## src/rtl/mux_unstriping_pkg.sv

```systemverilog
// Shared defaults and FSM encoding for the two-lane unstriper.
package mux_unstriping_pkg;

    localparam int DATA_W_DEF     = 32;
    localparam int FIFO_DEPTH_DEF = 4;

    // Lane the output stage is waiting on next.
    typedef enum logic {
        SERVE0 = 1'b0,
        SERVE1 = 1'b1
    } serve_state_t;

endpackage : mux_unstriping_pkg

```

## src/rtl/mux_unstriping_lane_fifo.sv

```systemverilog
// Per-lane elastic FIFO absorbing inter-lane skew. Read data is the
// registered head entry, so a pop never sees a word pushed in the same cycle.
module lane_fifo
    import mux_unstriping_pkg::*;
#(
    parameter int DATA_W     = DATA_W_DEF,
    parameter int FIFO_DEPTH = FIFO_DEPTH_DEF,
    parameter int PTR_W      = $clog2(FIFO_DEPTH)
) (
    input  logic              clk_2f,
    input  logic              reset,
    input  logic              push,
    input  logic [DATA_W-1:0] din,
    input  logic              pop,
    output logic [DATA_W-1:0] dout,
    output logic              full,
    output logic              empty,
    output logic [PTR_W:0]    count,
    output logic              overflow
);

    localparam logic [PTR_W:0] DEPTH_CNT = (PTR_W + 1)'(FIFO_DEPTH);

    logic [DATA_W-1:0] mem [FIFO_DEPTH];
    logic [PTR_W-1:0]  wr_ptr;
    logic [PTR_W-1:0]  rd_ptr;
    logic              do_push;
    logic              do_pop;

    assign empty = (count == '0);
    assign full  = (count == DEPTH_CNT);
    assign dout  = mem[rd_ptr];

    // A full FIFO still accepts a push when its head leaves in the same cycle.
    assign do_pop   = pop & ~empty;
    assign do_push  = push & (~full | do_pop);
    assign overflow = push & full & ~do_pop;

    // Storage array: written on accepted pushes only.
    // NOTE: the data array carries no reset; the pointers and count alone
    // decide which entries are live, so stale contents are never observed.
    always_ff @(posedge clk_2f) begin
        if (do_push) begin
            mem[wr_ptr] <= din;
        end
    end

    // Pointers and occupancy; pointers wrap modulo FIFO_DEPTH by width.
    // NOTE: non-blocking assignments here so every register samples the
    // pre-edge values regardless of statement order.
    always_ff @(posedge clk_2f) begin
        if (!reset) begin
            wr_ptr <= '0;
            rd_ptr <= '0;
            count  <= '0;
        end else begin
            if (do_push) wr_ptr <= wr_ptr + 1'b1;
            if (do_pop)  rd_ptr <= rd_ptr + 1'b1;
            case ({do_push, do_pop})
                2'b10:   count <= count + 1'b1;
                2'b01:   count <= count - 1'b1;
                default: count <= count;
            endcase
        end
    end

endmodule : lane_fifo

```

## src/rtl/mux_unstriping.sv

```systemverilog
// Two-lane receive unstriper: buffers each lane and re-interleaves the words
// strictly lane 0, lane 1, lane 0, ... into one registered output stream.
module mux_unstriping
    import mux_unstriping_pkg::*;
#(
    parameter int DATA_W     = DATA_W_DEF,
    parameter int FIFO_DEPTH = FIFO_DEPTH_DEF,
    parameter int PTR_W      = $clog2(FIFO_DEPTH)
) (
    input  logic              clk_2f,
    input  logic              reset,
    input  logic [DATA_W-1:0] lane_0,
    input  logic              valid_in0,
    input  logic [DATA_W-1:0] lane_1,
    input  logic              valid_in1,
    output logic [DATA_W-1:0] data_out,
    output logic              valid_out,
    output logic              sel,
    output logic              overflow_err,
    output logic [PTR_W:0]    fill0,
    output logic [PTR_W:0]    fill1
);

    serve_state_t      state_q;
    serve_state_t      state_d;
    logic              pop0;
    logic              pop1;
    logic [DATA_W-1:0] dout0;
    logic [DATA_W-1:0] dout1;
    logic              empty0;
    logic              empty1;
    logic              full0;
    logic              full1;
    logic              ovf0;
    logic              ovf1;

    lane_fifo #(
        .DATA_W     (DATA_W),
        .FIFO_DEPTH (FIFO_DEPTH),
        .PTR_W      (PTR_W)
    ) u_fifo0 (
        .clk_2f   (clk_2f),
        .reset    (reset),
        .push     (valid_in0),
        .din      (lane_0),
        .pop      (pop0),
        .dout     (dout0),
        .full     (full0),
        .empty    (empty0),
        .count    (fill0),
        .overflow (ovf0)
    );

    lane_fifo #(
        .DATA_W     (DATA_W),
        .FIFO_DEPTH (FIFO_DEPTH),
        .PTR_W      (PTR_W)
    ) u_fifo1 (
        .clk_2f   (clk_2f),
        .reset    (reset),
        .push     (valid_in1),
        .din      (lane_1),
        .pop      (pop1),
        .dout     (dout1),
        .full     (full1),
        .empty    (empty1),
        .count    (fill1),
        .overflow (ovf1)
    );

    // Full flags are not needed here: overflow is reported by the FIFOs.
    logic unused_full;
    assign unused_full = full0 | full1;

    assign sel = state_q;

    // Serving-lane state register.
    always_ff @(posedge clk_2f) begin
        if (!reset) state_q <= SERVE0;
        else        state_q <= state_d;
    end

    // Pop the lane being served only if it holds a word; never skip a lane.
    always_comb begin
        // NOTE: defaults first so no path leaves a variable unassigned,
        // which would otherwise infer a latch.
        state_d = state_q;
        pop0    = 1'b0;
        pop1    = 1'b0;
        case (state_q)
            SERVE0: if (!empty0) begin
                pop0    = 1'b1;
                state_d = SERVE1;
            end
            SERVE1: if (!empty1) begin
                pop1    = 1'b1;
                state_d = SERVE0;
            end
            default: state_d = SERVE0;
        endcase
    end

    // Output register: capture the popped head, otherwise hold the last word.
    always_ff @(posedge clk_2f) begin
        if (!reset) begin
            data_out  <= '0;
            valid_out <= 1'b0;
        end else begin
            valid_out <= pop0 | pop1;
            if (pop0)      data_out <= dout0;
            else if (pop1) data_out <= dout1;
        end
    end

    // Sticky flag: any dropped write on either lane until reset.
    always_ff @(posedge clk_2f) begin
        if (!reset)           overflow_err <= 1'b0;
        else if (ovf0 | ovf1) overflow_err <= 1'b1;
    end

endmodule : mux_unstriping
```

## config.mk

```make
export PLATFORM = asap7
export DESIGN_NAME = mux_unstriping
export DESIGN_NICKNAME = d
export VERILOG_FILES = /design/src/rtl/mux_unstriping_pkg.sv /design/src/rtl/mux_unstriping_lane_fifo.sv /design/src/rtl/mux_unstriping.sv
export SDC_FILE = /design/constraint.sdc
export NUM_CORES = 1
export LEC_CHECK = 0
export ABC_AREA = 1
export BUFFER_PORTS_ARGS = -buffer_cell BUFx2_ASAP7_75t_R
export CAP_MARGIN = 40
export CORE_ASPECT_RATIO = 0.7
export CORE_MARGIN = 2
export CORE_UTILIZATION = 30
export CORNER = TC
export CTS_CLUSTER_DIAMETER = 30
export DETAILED_ROUTE_END_ITERATION = 6
export SLEW_MARGIN = 20
export SYNTH_ARGS = -nofsm -noshare
export SYNTH_HDL_FRONTEND = slang
export SYNTH_SLANG_ARGS = --single-unit
```

## constraint.sdc

```tcl
# times in ps, capacitances in fF
create_clock -name clk_2f -period 460 [get_ports clk_2f]
set_clock_uncertainty 5 [all_clocks]
set_input_delay 0 -clock clk_2f [delete_from_list [all_inputs] [get_ports clk_2f]]
set_output_delay 0 -clock clk_2f [all_outputs]
set_load 1 [all_outputs]
```

## asap7_excerpts/config.mk

```make
# Excerpt of asap7/config.mk
# A value set with ?= is a default, which the design's own settings replace.
export DONT_USE_CELLS          = *x1p*_ASAP7* *xp*_ASAP7*
export DONT_USE_CELLS          += SDF* ICG*
export IO_PLACER_H             ?= M4
export IO_PLACER_V             ?= M5
export PLACE_DENSITY ?= 0.60
export MIN_ROUTING_LAYER       ?= M2
export MIN_CLK_ROUTING_LAYER   ?= M4
export MAX_ROUTING_LAYER       ?= M7
```

## asap7_excerpts/tech.lef

```lef
# Excerpt of asap7/lef/asap7_tech_1x_201209.lef
LAYER M2
  TYPE ROUTING ;
  DIRECTION HORIZONTAL ;
  WIDTH 0.018 ;
  PITCH 0.045 0.036 ;
END M2
LAYER M3
  TYPE ROUTING ;
  DIRECTION VERTICAL ;
  PITCH 0.036 ;
  WIDTH 0.018 ;
END M3
LAYER M4
  TYPE ROUTING ;
  DIRECTION HORIZONTAL ;
  PITCH 0.048 ;
  WIDTH 0.024 ;
END M4
LAYER M5
  TYPE ROUTING ;
  DIRECTION VERTICAL ;
  PITCH 0.048 ;
  WIDTH 0.024 ;
END M5
LAYER M6
  TYPE ROUTING ;
  DIRECTION HORIZONTAL ;
  PITCH 0.064 ;
  WIDTH 0.032 ;
END M6
LAYER M7
  TYPE ROUTING ;
  DIRECTION VERTICAL ;
  PITCH 0.064 ;
  WIDTH 0.032 ;
  TYPE ROUTING ;
  DIRECTION VERTICAL ;
END M7
# Excerpt of asap7/lef/asap7sc7p5t_28_R_1x_220121a.lef
SITE asap7sc7p5t
  CLASS CORE ;
  SIZE 0.054 BY 0.270 ;
END asap7sc7p5t
```

## asap7_excerpts/setRC.tcl

```tcl
# Excerpt of asap7/setRC.tcl
# kohm/um and fF/um, for estimates until the routed wires are extracted.
set_layer_rc -layer M2 -resistance 4.62311E-02 -capacitance 1.84542E-01
set_layer_rc -layer M3 -resistance 3.63251E-02 -capacitance 1.53955E-01
set_layer_rc -layer M4 -resistance 2.03083E-02 -capacitance 1.89434E-01
set_layer_rc -layer M5 -resistance 1.93005E-02 -capacitance 1.71593E-01
set_layer_rc -layer M6 -resistance 1.18619E-02 -capacitance 1.76146E-01
set_layer_rc -layer M7 -resistance 1.25311E-02 -capacitance 1.47030E-01
set_wire_rc -signal -resistance 3.23151E-02 -capacitance 1.73323E-01
set_wire_rc -clock -resistance 5.13971E-02 -capacitance 1.44549E-01
```

## asap7_excerpts/cells.lib

```liberty
/* An excerpt, not the whole library; the values are those that the flow read. Cells: for some kinds
   of gate, the type with the most total area after synthesis of the first run. Some cells of the
   worst setup path after synthesis of the first run are included. Some of that path's arcs have
   their delay table, with only the index points near the path's slews and loads. Where several
   tables fit an arc's edges, the slowest sets its delay; tables that set no delay on this path are
   left out. Units and nominal conditions, the same in each file, are given once. Everything else is
   left out. */
/* asap7/lib/NLDM/asap7sc7p5t_AO_RVT_TT_nldm_211120.lib.gz */
library (asap7sc7p5t_AO_RVT_TT_nldm_211120) {
  delay_model : table_lookup;
  capacitive_load_unit (1,ff);
  leakage_power_unit : "1pW";
  time_unit : "1ps";
  voltage_unit : "1V";
  nom_temperature : 25;
  nom_voltage : 0.7;
  operating_conditions (PVT_0P7V_25C) {
    process : 1;
    temperature : 25;
    voltage : 0.7;
  }
  lu_table_template (delay_template_7x7_x1) {
    variable_1 : input_net_transition;
    variable_2 : total_output_net_capacitance;
  }
  cell (AO21x1_ASAP7_75t_R) {
    area : 0.08748;
    leakage_power () {
      value : 121.333;
    }
    pin (Y) {
      direction : output;
      function : "(A1 * A2) + (B)";
      max_capacitance : 46.08;
      timing () {
        related_pin : "B";
        timing_sense : positive_unate;
        timing_type : combinational;
        when : "(!A1 * A2)";
        cell_fall (delay_template_7x7_x1) {
          index_1 ("10, 20, 40");
          index_2 ("0.72, 1.44, 2.88");
          values ( \
            "22.0584, 25.1099, 30.3734", \
            "24.6174, 27.6486, 32.9208", \
            "28.9417, 32.0751, 37.433" \
          );
        }
      }
    }
    pin (A1) {
      direction : input;
      capacitance : 0.556025;
      rise_capacitance : 0.556025;
      fall_capacitance : 0.547479;
    }
    pin (A2) {
      direction : input;
      capacitance : 0.57002;
      rise_capacitance : 0.57002;
      fall_capacitance : 0.56961;
    }
    pin (B) {
      direction : input;
      capacitance : 0.570737;
      rise_capacitance : 0.56451;
      fall_capacitance : 0.570737;
    }
  }
  cell (AOI21x1_ASAP7_75t_R) {
    area : 0.11664;
    pin (Y) {
      direction : output;
      function : "(!A1 * !B) + (!A2 * !B)";
      max_capacitance : 23.04;
      timing () {
        related_pin : "A1";
        timing_sense : negative_unate;
        timing_type : combinational;
        cell_rise (delay_template_7x7_x1) {
          index_1 ("5, 10, 20");
          index_2 ("0.36, 0.72");
          values ( \
            "8.22399, 9.76198", \
            "9.4793, 11.0027", \
            "11.3523, 13.1862" \
          );
        }
      }
    }
    pin (A1) {
      direction : input;
      capacitance : 1.11252;
      rise_capacitance : 1.09883;
      fall_capacitance : 1.11252;
    }
    pin (A2) {
      direction : input;
      capacitance : 0.963289;
      rise_capacitance : 0.963289;
      fall_capacitance : 0.962465;
    }
    pin (B) {
      direction : input;
      capacitance : 1.13437;
      rise_capacitance : 1.13437;
      fall_capacitance : 1.1324;
    }
  }
}
/* asap7/lib/NLDM/asap7sc7p5t_INVBUF_RVT_TT_nldm_220122.lib.gz */
library (asap7sc7p5t_INVBUF_RVT_TT_nldm_211120) {
  lu_table_template (delay_template_7x7_x1) {
    variable_1 : input_net_transition;
    variable_2 : total_output_net_capacitance;
  }
  cell (BUFx3_ASAP7_75t_R) {
    area : 0.08748;
    pin (Y) {
      direction : output;
      function : "A";
      max_capacitance : 92.16;
      timing () {
        related_pin : "A";
        timing_sense : positive_unate;
        timing_type : combinational;
        cell_fall (delay_template_7x7_x1) {
          index_1 ("20, 40");
          index_2 ("2.88, 5.76, 11.52");
          values ( \
            "24.2364, 27.9728, 34.4761", \
            "30.5576, 34.4179, 41.1153" \
          );
        }
      }
    }
    pin (A) {
      direction : input;
      capacitance : 0.62959;
      rise_capacitance : 0.62959;
      fall_capacitance : 0.629566;
    }
  }
  cell (INVx3_ASAP7_75t_R) {
    area : 0.0729;
    pin (Y) {
      direction : output;
      function : "!A";
      max_capacitance : 92.16;
      timing () {
        related_pin : "A";
        timing_sense : negative_unate;
        timing_type : combinational;
        cell_fall (delay_template_7x7_x1) {
          index_1 ("20, 40, 80");
          index_2 ("2.88, 5.76");
          values ( \
            "10.9878, 14.9703", \
            "14.5221, 19.9901", \
            "19.1248, 26.7309" \
          );
        }
      }
    }
    pin (A) {
      direction : input;
      capacitance : 1.76686;
      rise_capacitance : 1.76574;
      fall_capacitance : 1.76686;
    }
  }
}
/* asap7/lib/NLDM/asap7sc7p5t_OA_RVT_TT_nldm_211120.lib.gz */
library (asap7sc7p5t_OA_RVT_TT_nldm_211120) {
  cell (OA21x2_ASAP7_75t_R) {
    area : 0.10206;
    leakage_power () {
      value : 177.822;
    }
    pin (Y) {
      direction : output;
      function : "(A1 * B) + (A2 * B)";
      max_capacitance : 92.16;
    }
    pin (A1) {
      direction : input;
      capacitance : 0.554684;
      rise_capacitance : 0.547145;
      fall_capacitance : 0.554684;
    }
    pin (A2) {
      direction : input;
      capacitance : 0.584891;
      rise_capacitance : 0.583924;
      fall_capacitance : 0.584891;
    }
    pin (B) {
      direction : input;
      capacitance : 0.572654;
      rise_capacitance : 0.572654;
      fall_capacitance : 0.565111;
    }
  }
}
/* asap7/lib/NLDM/asap7sc7p5t_SEQ_RVT_TT_nldm_220123.lib */
library (asap7sc7p5t_SEQ_RVT_TT_nldm_220123) {
  lu_table_template (delay_template_7x7) {
    variable_1 : input_net_transition;
    variable_2 : total_output_net_capacitance;
  }
  cell (DFFHQNx1_ASAP7_75t_R) {
    area : 0.2916;
    leakage_power () {
      value : 229.737;
    }
    pin (QN) {
      direction : output;
      function : "IQN";
      max_capacitance : 46.08;
      timing () {
        related_pin : "CLK";
        timing_sense : non_unate;
        timing_type : rising_edge;
        cell_fall (delay_template_7x7) {
          index_1 ("5, 10");
          index_2 ("2.88, 5.76");
          values ( \
            "58.9449, 71.3712", \
            "60.6831, 73.1098" \
          );
        }
      }
    }
    pin (CLK) {
      direction : input;
      capacitance : 0.474736;
      rise_capacitance : 0.474467;
      fall_capacitance : 0.474736;
    }
    pin (D) {
      direction : input;
      capacitance : 0.558822;
      rise_capacitance : 0.558822;
      fall_capacitance : 0.555706;
    }
    ff (IQN,IQNN) {
      clocked_on : "CLK";
      next_state : "!D";
    }
  }
}
/* asap7/lib/NLDM/asap7sc7p5t_SIMPLE_RVT_TT_nldm_211120.lib.gz */
library (asap7sc7p5t_SIMPLE_RVT_TT_nldm_211120) {
  lu_table_template (delay_template_7x7_x1) {
    variable_1 : input_net_transition;
    variable_2 : total_output_net_capacitance;
  }
  cell (AND2x2_ASAP7_75t_R) {
    area : 0.08748;
    pin (Y) {
      direction : output;
      function : "(A * B)";
      max_capacitance : 92.16;
      timing () {
        related_pin : "A";
        timing_sense : positive_unate;
        timing_type : combinational;
        cell_fall (delay_template_7x7_x1) {
          index_1 ("20, 40");
          index_2 ("2.88, 5.76, 11.52");
          values ( \
            "28.5315, 33.8085, 43.554", \
            "35.2617, 40.5906, 50.3558" \
          );
        }
      }
    }
    pin (A) {
      direction : input;
      capacitance : 0.483326;
      rise_capacitance : 0.483326;
      fall_capacitance : 0.470103;
    }
    pin (B) {
      direction : input;
      capacitance : 0.526322;
      rise_capacitance : 0.526025;
      fall_capacitance : 0.526322;
    }
  }
  cell (NAND2x1_ASAP7_75t_R) {
    area : 0.08748;
    leakage_power () {
      value : 91.2355;
    }
    pin (Y) {
      direction : output;
      function : "(!A) + (!B)";
      max_capacitance : 46.08;
    }
    pin (A) {
      direction : input;
      capacitance : 0.990183;
      rise_capacitance : 0.990183;
      fall_capacitance : 0.953971;
    }
    pin (B) {
      direction : input;
      capacitance : 0.990331;
      rise_capacitance : 0.988843;
      fall_capacitance : 0.990331;
    }
  }
}
```

# Yosys cells after proc, flatten, opt, wreduce, memory -nomap -nowiden
# Memories as Yosys holds them, arrays and structs flattened. A register that Yosys moved wholly into a read port is not among the register bits.
# Index checks and enable logic that the tools add are counted.
# classes
addsub,8
n_eq_ne,6
mux,18
bitwise,19
n_reduce_logical,5
# ops
op,count
$mux W32,2
$pmux W3 S2,2
$mux W1,9
$add A2 B1 Y2 const B,4
$and A1 B1 Y1,8
$mux W2,4
$not A1 Y1,7
$add A3 B1 Y3 const B,2
$eq A3 B3 Y1 const B,2
$logic_not A3 Y1,2
$reduce_bool A2 Y1,3
$sub A3 B1 Y3 const B,2
$eq A2 B1 Y1 const B,2
$eq A2 B2 Y1 const B,2
$or A1 B1 Y1,4
$pmux W1 S2,1
# totals
ff_bits,49
ramBits,256
inputBits,68
output_inout_bits,41
n_memories,2
# memory_table
name,depth,width,read_ports,rd_clocked_by_memory_dff,write_ports,line,rtl
u_fifo0.mem,4,32,1,1,1,mux_unstriping_lane_fifo.sv:24,logic [DATA_W-1:0] mem [FIFO_DEPTH];
u_fifo1.mem,4,32,1,1,1,mux_unstriping_lane_fifo.sv:24,

# Longest topological paths before layout
# Gate-level depths: netlist of the first run.
# logic_depth
ltp_word,8
ltp_mapped,9
depth_no_buf,7

# Modules after synthesis
# From an unflattened synthesis of the first run, not the netlist that was laid out.
# hier_totals
hier_cells,1594
hier_area_um2,206.030
# by_module_without_submodules
module,instances,cells_per_inst,area_each_um2,seq_area_each_um2
lane_fifo,2,650,85.774,39.949
mux_unstriping,1,294,34.482,10.206

# Least setup slack after synthesis of the first run
# Ideal clock, no wire load.
# synth_path
path_kind,reg-to-reg
startpoint,register u_fifo0.count[0]
endpoint,register data_out[11]
t_arrival_ps,246.7
t_required_ps,433.5
slack_ps,186.9
path_stages_with_launch,8
n_path_buf,2
synth_period_minus_slack_ps,273.1
path_cell_list,DFFHQNx1 AND2x2 AOI21x1 INVx3 BUFx3 BUFx3 AO21x1 AOI21x1
# synth_between
elab_chain_len,4
word_cells_on_any_way,5
cone_classes,mux (3); reduce/logical (2)
# synth_rtl
element,line,rtl
"start, declared",mux_unstriping_lane_fifo.sv:18,"output logic [PTR_W:0] count,"
"start signal, assigned",mux_unstriping_lane_fifo.sv:60,2'b10: count <= count + 1'b1;
"start signal, assigned",mux_unstriping_lane_fifo.sv:61,2'b01: count <= count - 1'b1;
"start signal, assigned",mux_unstriping_lane_fifo.sv:62,default: count <= count;
$logic_not A3 Y1 (*),mux_unstriping_lane_fifo.sv:30,assign empty = (count == '0);
$mux W1 (*),mux_unstriping.sv:91,SERVE0: if (!empty0) begin
$mux W1 (*),mux_unstriping.sv:90,case (state_q)
$mux W32 / $reduce_bool A2 Y1 (equally long branches),n/a,
"end signal, assigned",mux_unstriping.sv:110,if (pop0) data_out <= dout0;
"end signal, assigned",mux_unstriping.sv:111,else if (pop1) data_out <= dout1;
"end, declared",mux_unstriping.sv:16,"output logic [DATA_W-1:0] data_out,"
# Mark *: on every way between the ends. The rest lies on a longest branch, timed or not.
# A chain may end at the register's enable or synchronous reset.

# Worst setup path after layout of the first run
# layout_path
startpoint,"register state_q, in the netlist sel"
endpoint,memory u_fifo1.mem[2][26] (netlist name)
# layout_between
elab_chain_len,6
# layout_rtl
element,line,rtl
"start, declared",mux_unstriping.sv:24,serve_state_t state_q;
"start signal, assigned",mux_unstriping.sv:80,else state_q <= state_d;
$mux W1,mux_unstriping.sv:90,
$and A1 B1 Y1,mux_unstriping_lane_fifo.sv:35,assign do_pop = pop & ~empty;
$or A1 B1 Y1,mux_unstriping_lane_fifo.sv:36,assign do_push = push & (~full | do_pop);
$and A1 B1 Y1,mux_unstriping_lane_fifo.sv:36,
$mux W1,mux_unstriping_lane_fifo.sv:43,if (do_push) begin
$mux W1 (not written as such),mux_unstriping_lane_fifo.sv:44,mem[wr_ptr] <= din;
"end, declared",mux_unstriping_lane_fifo.sv:24,
# No other way between the ends.

# Use of the excerpt's cells after synthesis of the first run
# synth_cells_by_type
lib_cell,count,area_um2
DFFHQNx1,309,90.104
AO21x1,329,28.781
OA21x2,210,21.433
NAND2x1,198,17.321
AOI21x1,78,9.098
BUFx3,25,2.187
AND2x2,4,0.350
INVx3,2,0.146
types not in the excerpt (18),359,29.670
all cells,1514,199.090

# Slew, load and delay along the worst setup path after synthesis of the first run
# Ideal clock, no wire load.
# synth_launch
path_kind,reg-to-reg
launch_clock_arrival_ps,0.0
# synth_arcs
lib_cell,arc,edge_in_out,input_transition_ps,fanout,load_cap_fF,arc_delay_ps,t_out_ps
DFFHQNx1,CLK to QN,rise to fall,0.0,4,3.17,58.5,58.5
AND2x2,A to Y,fall to fall,36.8,4,2.93,34.3,92.8
AOI21x1,A2 to Y,fall to rise,15.4,8,6.44,35.4,128.1
INVx3,A to Y,rise to fall,62.9,4,3.72,19.1,147.3
BUFx3,A to Y,fall to fall,21.7,10,9.74,33.0,180.3
BUFx3,A to Y,fall to fall,26.2,10,5.71,29.9,210.2
AO21x1,B to Y,fall to fall,17.7,1,1.11,25.7,235.9
AOI21x1,A1 to Y,fall to rise,12.4,1,0.56,10.8,246.7
# synth_path_end
t_arrival_ps,246.7
t_required_ps,433.5
slack_ps,186.9

==> results of run 1 <==
[cell type report]
class / count / share of cell area
Clock inverter: 4 / 0.00303
Tap cell: 198 / 0.0240
Timing Repair Buffer: 510 / 0.160
Inverter: 88 / 0.0167
Sequential cell: 309 / 0.375
Multi-Input combinational cell: 1006 / 0.393
Clock buffer: 26 / 0.0286
[final timing paths]
path | start | endpoint | slack (ps) | cells past startpoint
max | sel | u_fifo1.mem[2][26] | 82 | 7
min | valid_in0 | u_fifo0.count[2] | -3 | 8
min reg2reg | u_fifo1.count[0] | u_fifo1.count[0] | 53 | 1
max reg2reg | sel | u_fifo1.mem[2][26] | 82 | 7
[Yosys cell counts, types with 2 or more instances]
| library cell | n | area [um2] |
|---|---|---|
| INVx1 | 84 | 3.67 |
| OAI21x1 | 7 | 0.816 |
| AND3x1 | 24 | 2.10 |
| BUFx2 | 63 | 4.59 |
| INVx3 | 2 | 0.146 |
| OR2x2 | 2 | 0.175 |
| BUFx6f | 21 | 3.06 |
| OR3x1 | 21 | 1.84 |
| NOR3x1 | 9 | 1.44 |
| AND2x2 | 4 | 0.350 |
| OA21x2 | 210 | 21.4 |
| AOI21x1 | 78 | 9.10 |
| NAND2x1 | 198 | 17.3 |
| NAND2x2 | 2 | 0.292 |
| XOR2x2 | 2 | 0.321 |
| AND4x1 | 2 | 0.204 |
| AO21x1 | 329 | 28.8 |
| BUFx12f | 2 | 0.525 |
| NOR2x1 | 115 | 10.1 |
| DFFHQNx1 | 309 | 90.1 |
| BUFx3 | 25 | 2.19 |
[flip-flops by register name, indices dropped and copies added (netlist names), named ones only]
register	flops
u_fifo0.rd_ptr	2
u_fifo0.wr_ptr	2
u_fifo1.rd_ptr	2
overflow_err	1
valid_out	1
u_fifo1.wr_ptr	2
u_fifo1.mem	128
u_fifo0.count	3
data_out	32
u_fifo1.count	3
u_fifo0.mem	128
sel	1
[cells by family (layout without fill, tap and decap cells)]
group | after synthesis | after routing | share of synthesized area
AOI/OAI and AO/OA | 625 | 625 | 0.303
and+or+nand+nor | 378 | 378 | 0.170
DFF | 309 | 309 | 0.453
buffers and inverters | 199 | 628 | 0.0720
xor gates and xnor gates | 3 | 3 | 0.00242
[worst max-delay path: cells and delay by family, from the launching register on]
family	cells	cell delay [ps]
DFF	1	78
and+or+nand+nor	3	111
buffers and inverters	2	50
AOI/OAI and AO/OA	2	54
[power groups by stage]
stage               Sequential (W)  Combinational, W  Clock, W
detailed placement         0.00141           0.00111         0
finish                     0.00138           0.00120  0.000610
global placement           0.00141           0.00110         0
CTS                        0.00138           0.00120  0.000617
floorplan                  0.00138          0.000964         0
global route               0.00139           0.00127  0.000638
[per-layer routing]
layer  up-vias  routed length (um)  GRT usage  part of all wire
M7           -                   0          0                 0
M2        7901                1950      0.146              0.43
M5           0                 123    0.00964             0.027
M1        5873                   -          -                 -
M3         659                2120      0.121              0.47
M4          95                 353     0.0133             0.078
M6           0                   0          0                 0
[per-stage QoR]
stage / std cells / util / worst slack, ps
after CTS: 2117 / 0.364 / 116
final: 2141 / 0.367 / 81.6
after global routing: 2141 / 0.367 / 85.1
after floorplan: 1514 / - / 187
after global placement: 1733 / 0.313 / 127
after detailed placement: 1733 / 0.313 / 122
[timing repair]
| item | 4_1_cts | 5_1_grt |
|---|---|---|
| hold buffers | 354 | 23 |
| setup buffers | 0 | 0 |
| hold endpoints to repair | 277 | 36 |
==> results.sh, run 1 <==
export IMPL_drtAntennaViolNets=0
export IMPL_hold_path_class="in -> reg"
export IMPL_detail_route_vias_per_cell=6.79
export IMPL_sort_of_element_at_the_end_of_the_critical_path="flop"
export IMPL_global_route_usage_total=0.0599
export IMPL_result_of_the_run="finished, violations left"
export IMPL_num_fill_cells=3117
export IMPL_synth_lib_cells_used_distinct=26
export IMPL_slowest_delay_ps=78
export IMPL_dp_final_hpwl_um=2930
export IMPL_timing_max_transition_violations_final=0
export IMPL_grt_setup_unrepaired="no"
export IMPL_die_h_um=25.6
export IMPL_vias_after_detailed_routing=14500
export IMPL_grt_pass1_wl_um=7040
export IMPL_powerDensity_nw_per_um2=13200
export IMPL_cts_tree="built"
export IMPL_crit_path_max_fanout=64
export IMPL_post_route_cells_drive_above_1_share=0.397
export IMPL_clock_buffers_created_by_tritoncts=17
export IMPL_total_count_of_hold_check_failures_in_the_final_report=1
export IMPL_final_cell_mix="BUFx2 (485), AO21x1 (329), DFFHQNx1 (307), OA21x2 (210), NAND2x1 (198)"
export IMPL_io_buffers=108
export IMPL_critPathLaunchType="flop"
export IMPL_timing_final_crit_share=0.823
export IMPL_synth_net_count=1582
export IMPL_vdd_drop_max_uv=4170
export IMPL_max_cap_viol_count=0
export IMPL_multi_input_comb_area_um2=94.7
export IMPL_syn_area_um2=199
export IMPL_gp_congestion=0.539
export IMPL_swShare=0.323
export IMPL_floorplan_initialDensity=0.304
export IMPL_fmaxAchievable_ghz=2.64
export IMPL_post_layout_total_power_w=0.00319
export IMPL_post_dp_cell_area_um2=205
export IMPL_asyncSetResetFlopFracSynth=0
export IMPL_share_of_total_power_in_sequential_cells=0.432
export IMPL_post_synth_cell_area_avg_um2=0.131
export IMPL_clk_slew_on_worst_s_h_paths_ps=18
export IMPL_ys_seq_area_frac=0.453
export IMPL_p_comb_frac=0.376
export IMPL_area_growth_synth_to_final_pct=20.8
export IMPL_globalRouteOverflowTotal=0
export IMPL_layout_nets=2000
export IMPL_dominantRegCellSynth="DFFHQNx1"
export IMPL_ys_ff_latch=309
export IMPL_max_slew_margin=0.259
export IMPL_cell_internal_pwr_w=0.00216
export IMPL_finalSetupTns_ps=0
export IMPL_critPathSlowestCell="DFFHQNx1"
export IMPL_leakage_power_nw=209
export IMPL_ys_warn_count=1
export IMPL_area_of_the_core_region_um2=655
export IMPL_postSynthCellCount=1514
export IMPL_cts_root_buf="BUFx8"
export IMPL_detail_route_wl_per_cell_um=2.12
export IMPL_register_area_um2=90.1
export IMPL_wl_um=4550
export IMPL_die_area_um2=889
export IMPL_number_of_antenna_repair_diodes=0
export IMPL_drt_pass1_iter_count=4
export IMPL_timing_final_crit_period_ps=378
export IMPL_htreeDepth=1
export IMPL_final_cell_area_um2=241
export IMPL_hold_worst_slack_ps=-2.72
export IMPL_cts_resized_gates=0
export IMPL_drc=0
export IMPL_layout_commonest_cell="BUFx2"
export IMPL_critical_path_cell_by_cell="NAND2x1, OAI21x1, OR3x1, BUFx6f, NAND2x1, OA21x2, BUFx2"
export IMPL_die_width_um=34.8
export IMPL_critical_path_arrival_ps=448
export IMPL_detailed_router_s_first_iteration_violation_count=265
export IMPL_total_switching_power_w=0.00103
export IMPL_violated_checks="negative hold slack"
export IMPL_setup_violations_final=0
export IMPL_grt_max_degree=66
export IMPL_worst_ep_required_time_ps=530
export IMPL_core_rowCount=79
export IMPL_cts_sinks=309
export IMPL_timing_critical_path_mode_cell="NAND2x1"
export IMPL_worst_skew_pair_late_latency_ps=91
export IMPL_boundaryPins=109
export IMPL_first_global_vias=13600
export IMPL_clock_power_share=0.192
export IMPL_clock_tree_buffer_depth=3
export IMPL_worst_setup_path_type="reg -> reg"
export IMPL_transition_time_at_the_pin_with_the_least_slew_margin_ps=237
No activity file was read; power rests on OpenSTA's default activity.
==> run 2, diff against run 1 <==
- ABC_AREA: 1 -> 0
- clock period: 460 -> 330 ps (I/O delays scaled with it)
==> results.sh, run 2 <==
export IMPL_drc=0
export IMPL_wl_um=5700
export IMPL_core_rowCount=83
export IMPL_crit_path_max_fanout=59
export IMPL_synth_most_common_cell="DFFHQNx1"
export IMPL_post_layout_total_power_w=0.00382
export IMPL_ys_ff_latch=309
export IMPL_layout_commonest_cell="BUFx2"
export IMPL_asyncSetResetFlopFracSynth=0
export IMPL_finalNonFillerCells=2381
export IMPL_critical_path_arrival_ps=407
export IMPL_detailed_router_s_first_iteration_violation_count=409
export IMPL_cts_tree="built"
export IMPL_placed_cells_incl_taps=1966
export IMPL_sort_of_element_at_the_end_of_the_critical_path="flop"
export IMPL_htreeDepth=1
export IMPL_setup_violations_final=13
export IMPL_first_global_vias=16100
export IMPL_timing_final_crit_period_ps=340
export IMPL_critical_path_cell_by_cell="NAND2x2, OA31x2, BUFx10, AND4x1, BUFx2, AO21x1, BUFx2"
export IMPL_final_critical_path_setup_slack_ps=-9.85
export IMPL_critical_path_top_delay_family="flip-flops"
export IMPL_final_cell_mix="BUFx2 (498), INVx1 (303), DFFHQNx1 (300), AND4x1 (194), AO21x1 (147)"
export IMPL_worst_setup_path_type="reg -> reg"
export IMPL_ys_top_cells_by_area="DFFHQNx1 (41%), AND4x1 (9.1%), OA211x2 (7.1%)"
export IMPL_post_dp_cell_area_um2=225
export IMPL_area_of_the_core_region_um2=721
export IMPL_crit_buf_inv=3
export IMPL_rrSetupSlack_ps=-10
export IMPL_final_core_util=0.361
export IMPL_synth_commonest_cells="DFFHQNx1 (309), INVx1 (303), AND4x1 (194)"
export IMPL_die_area_um2=963
export IMPL_die_width_um=36.2
export IMPL_worst_skew_pair_late_latency_ps=88
export IMPL_synth_largest_type_area_fraction=0.413
export IMPL_clock_tree_buffer_depth=3
export IMPL_detail_route_wl_per_cell_um=2.39
export IMPL_violated_checks="negative setup slack"
export IMPL_critPathSlowestCell="DFFHQNx1"
export IMPL_ys_seq_area_frac=0.413
export IMPL_synth_largest_area_cell="DFFHQNx1"
export IMPL_postSynthCellCount=1756
export IMPL_total_count_of_hold_check_failures_in_the_final_report=0
export IMPL_worst_ep_required_time_ps=397
export IMPL_synth_lib_cells_used_distinct=30
export IMPL_globalRouteOverflowTotal=0
export IMPL_max_slew_margin=0.348
export IMPL_drtAntennaViolNets=0
export IMPL_cts_root_buf="BUFx8"
export IMPL_timing_critical_path_mode_cell="BUFx2"
export IMPL_layout_nets=2234
export IMPL_grt_max_degree=99
export IMPL_setup_worst_path_start="u_fifo1.count[0]"
export IMPL_vias_after_detailed_routing=17700
export IMPL_critical_path_reg2reg_startpoint="u_fifo1.count[0]"
export IMPL_fmaxAchievable_ghz=2.94
export IMPL_grt_pass1_wl_um=8580
export IMPL_detail_route_vias_per_cell=7.44
export IMPL_vdd_drop_max_uv=5290
export IMPL_area_growth_synth_to_final_pct=19.1
export IMPL_gp_congestion=0.574
export IMPL_ys_warn_count=1
export IMPL_global_route_usage_total=0.0683
export IMPL_synth_net_count=1824
export IMPL_drt_pass1_iter_count=4
export IMPL_dominantRegCellSynth="DFFHQNx1"
export IMPL_hold_path_class="in -> reg"
export IMPL_grt_setup_unrepaired="no"
export IMPL_die_h_um=26.6
export IMPL_floorplan_initialDensity=0.303
export IMPL_clock_buffers_created_by_tritoncts=17
export IMPL_timing_final_crit_share=1.03
export IMPL_boundaryPins=109
export IMPL_slowest_delay_ps=79
export IMPL_syn_area_um2=218
export IMPL_io_buffers=108
export IMPL_post_route_cells_drive_above_1_share=0.445
export IMPL_worstHoldStart="lane_0[14]"
export IMPL_transition_time_at_the_pin_with_the_least_slew_margin_ps=209
export IMPL_number_of_antenna_repair_diodes=0
export IMPL_post_synth_cell_area_avg_um2=0.124
export IMPL_clk_slew_on_worst_s_h_paths_ps=21
export IMPL_leakage_power_nw=231
export IMPL_result_of_the_run="finished, violations left"
export IMPL_finalSetupTns_ps=-79.4
export IMPL_timing_max_transition_violations_final=0
export IMPL_critPathLaunchType="flop"
export IMPL_dp_final_hpwl_um=3520
export IMPL_final_cell_area_um2=260
export IMPL_powerDensity_nw_per_um2=14700
export IMPL_max_cap_viol_count=0
export IMPL_layout_top_registers="u_fifo0.mem: 128 flops, u_fifo1.mem: 128 flops, data_out: 32 flops"
export IMPL_cts_sinks=309
## run 2: cell count changes after synthesis, moves of 49 or more
cell / previous run / this run
INVx1: 84 / 303
OA211x2: 0 / 133
OA21x2: 210 / 131
AO21x2: 0 / 49
BUFx2: 63 / 133
OR4x1: 0 / 67
AO21x1: 329 / 147
AND4x1: 2 / 194
NOR2x1: 115 / 34
NAND2x1: 198 / 133
AOI21x1: 78 / 5
## run 2: final cells by class
type	count	area, um2
well taps	208	6.07
fillers	3436	461
repair buffers	555	42.3
flip-flops and latches	309	90.3
multi-input cells	978	102
clock buffers	25	6.31
inverters	305	13.4
clock inverters	1	0.350
## run 2: worst reg2reg max path: cells and delay by family, from the launching register on
| kind | cells | stage delay [ps] |
|---|---|---|
| compound gates | 2 | 57 |
| buf+inv | 3 | 75 |
| flops | 1 | 79 |
| simple gates | 2 | 108 |
## run 2: kinds of logic after synthesis
logic type,after synthesis,synth area share
simple gates,469,0.206
xor+xnor,5,0.00367
flops,309,0.413
compound gates,504,0.255
buf+inv,469,0.123
## run 2: per-layer routing
layer | share of wire | GRT usage | wire length, um | vias to the layer above
M6 | 0 | 0 | 0 | 0
M2 | 0.41 | 0.170 | 2350 | 9696
M7 | 0 | 0 | 0 | -
M4 | 0.098 | 0.0168 | 556 | 115
M3 | 0.46 | 0.134 | 2650 | 1057
M5 | 0.025 | 0.0104 | 140 | 0
M1 | - | - | - | 6845
## run 2: what timing repair did
item                                   4_1_cts  5_1_grt
hold buffers                               386        1
setup endpoints to repair                    0       12
endpoints found under the hold margin      292        1
setup buffers                                0        2
resized for setup                            0        3
## run 2: path summary, 6_finish.rpt
kind	cells past startpoint	to
max	7	u_fifo1.mem[2][18]
min	6	u_fifo0.mem[1][14]
max reg2reg	7	u_fifo1.mem[2][18]
min reg2reg	1	u_fifo0.mem[0][2]
## run 2: report_power, final
part           internal [W]  switching (W)
Combinational      0.000649       0.000540
Sequential          0.00168       0.000165
Clock              0.000401       0.000386
## run 2: stage by stage
step	setup slack (ps)	hold slack [ps]
detailed placement	43.7	36.9
finish	-9.85	1.82
global placement	45.2	36.5
global route	0.363	0.155
floorplan	76.9	15.3
CTS	17.7	0.444
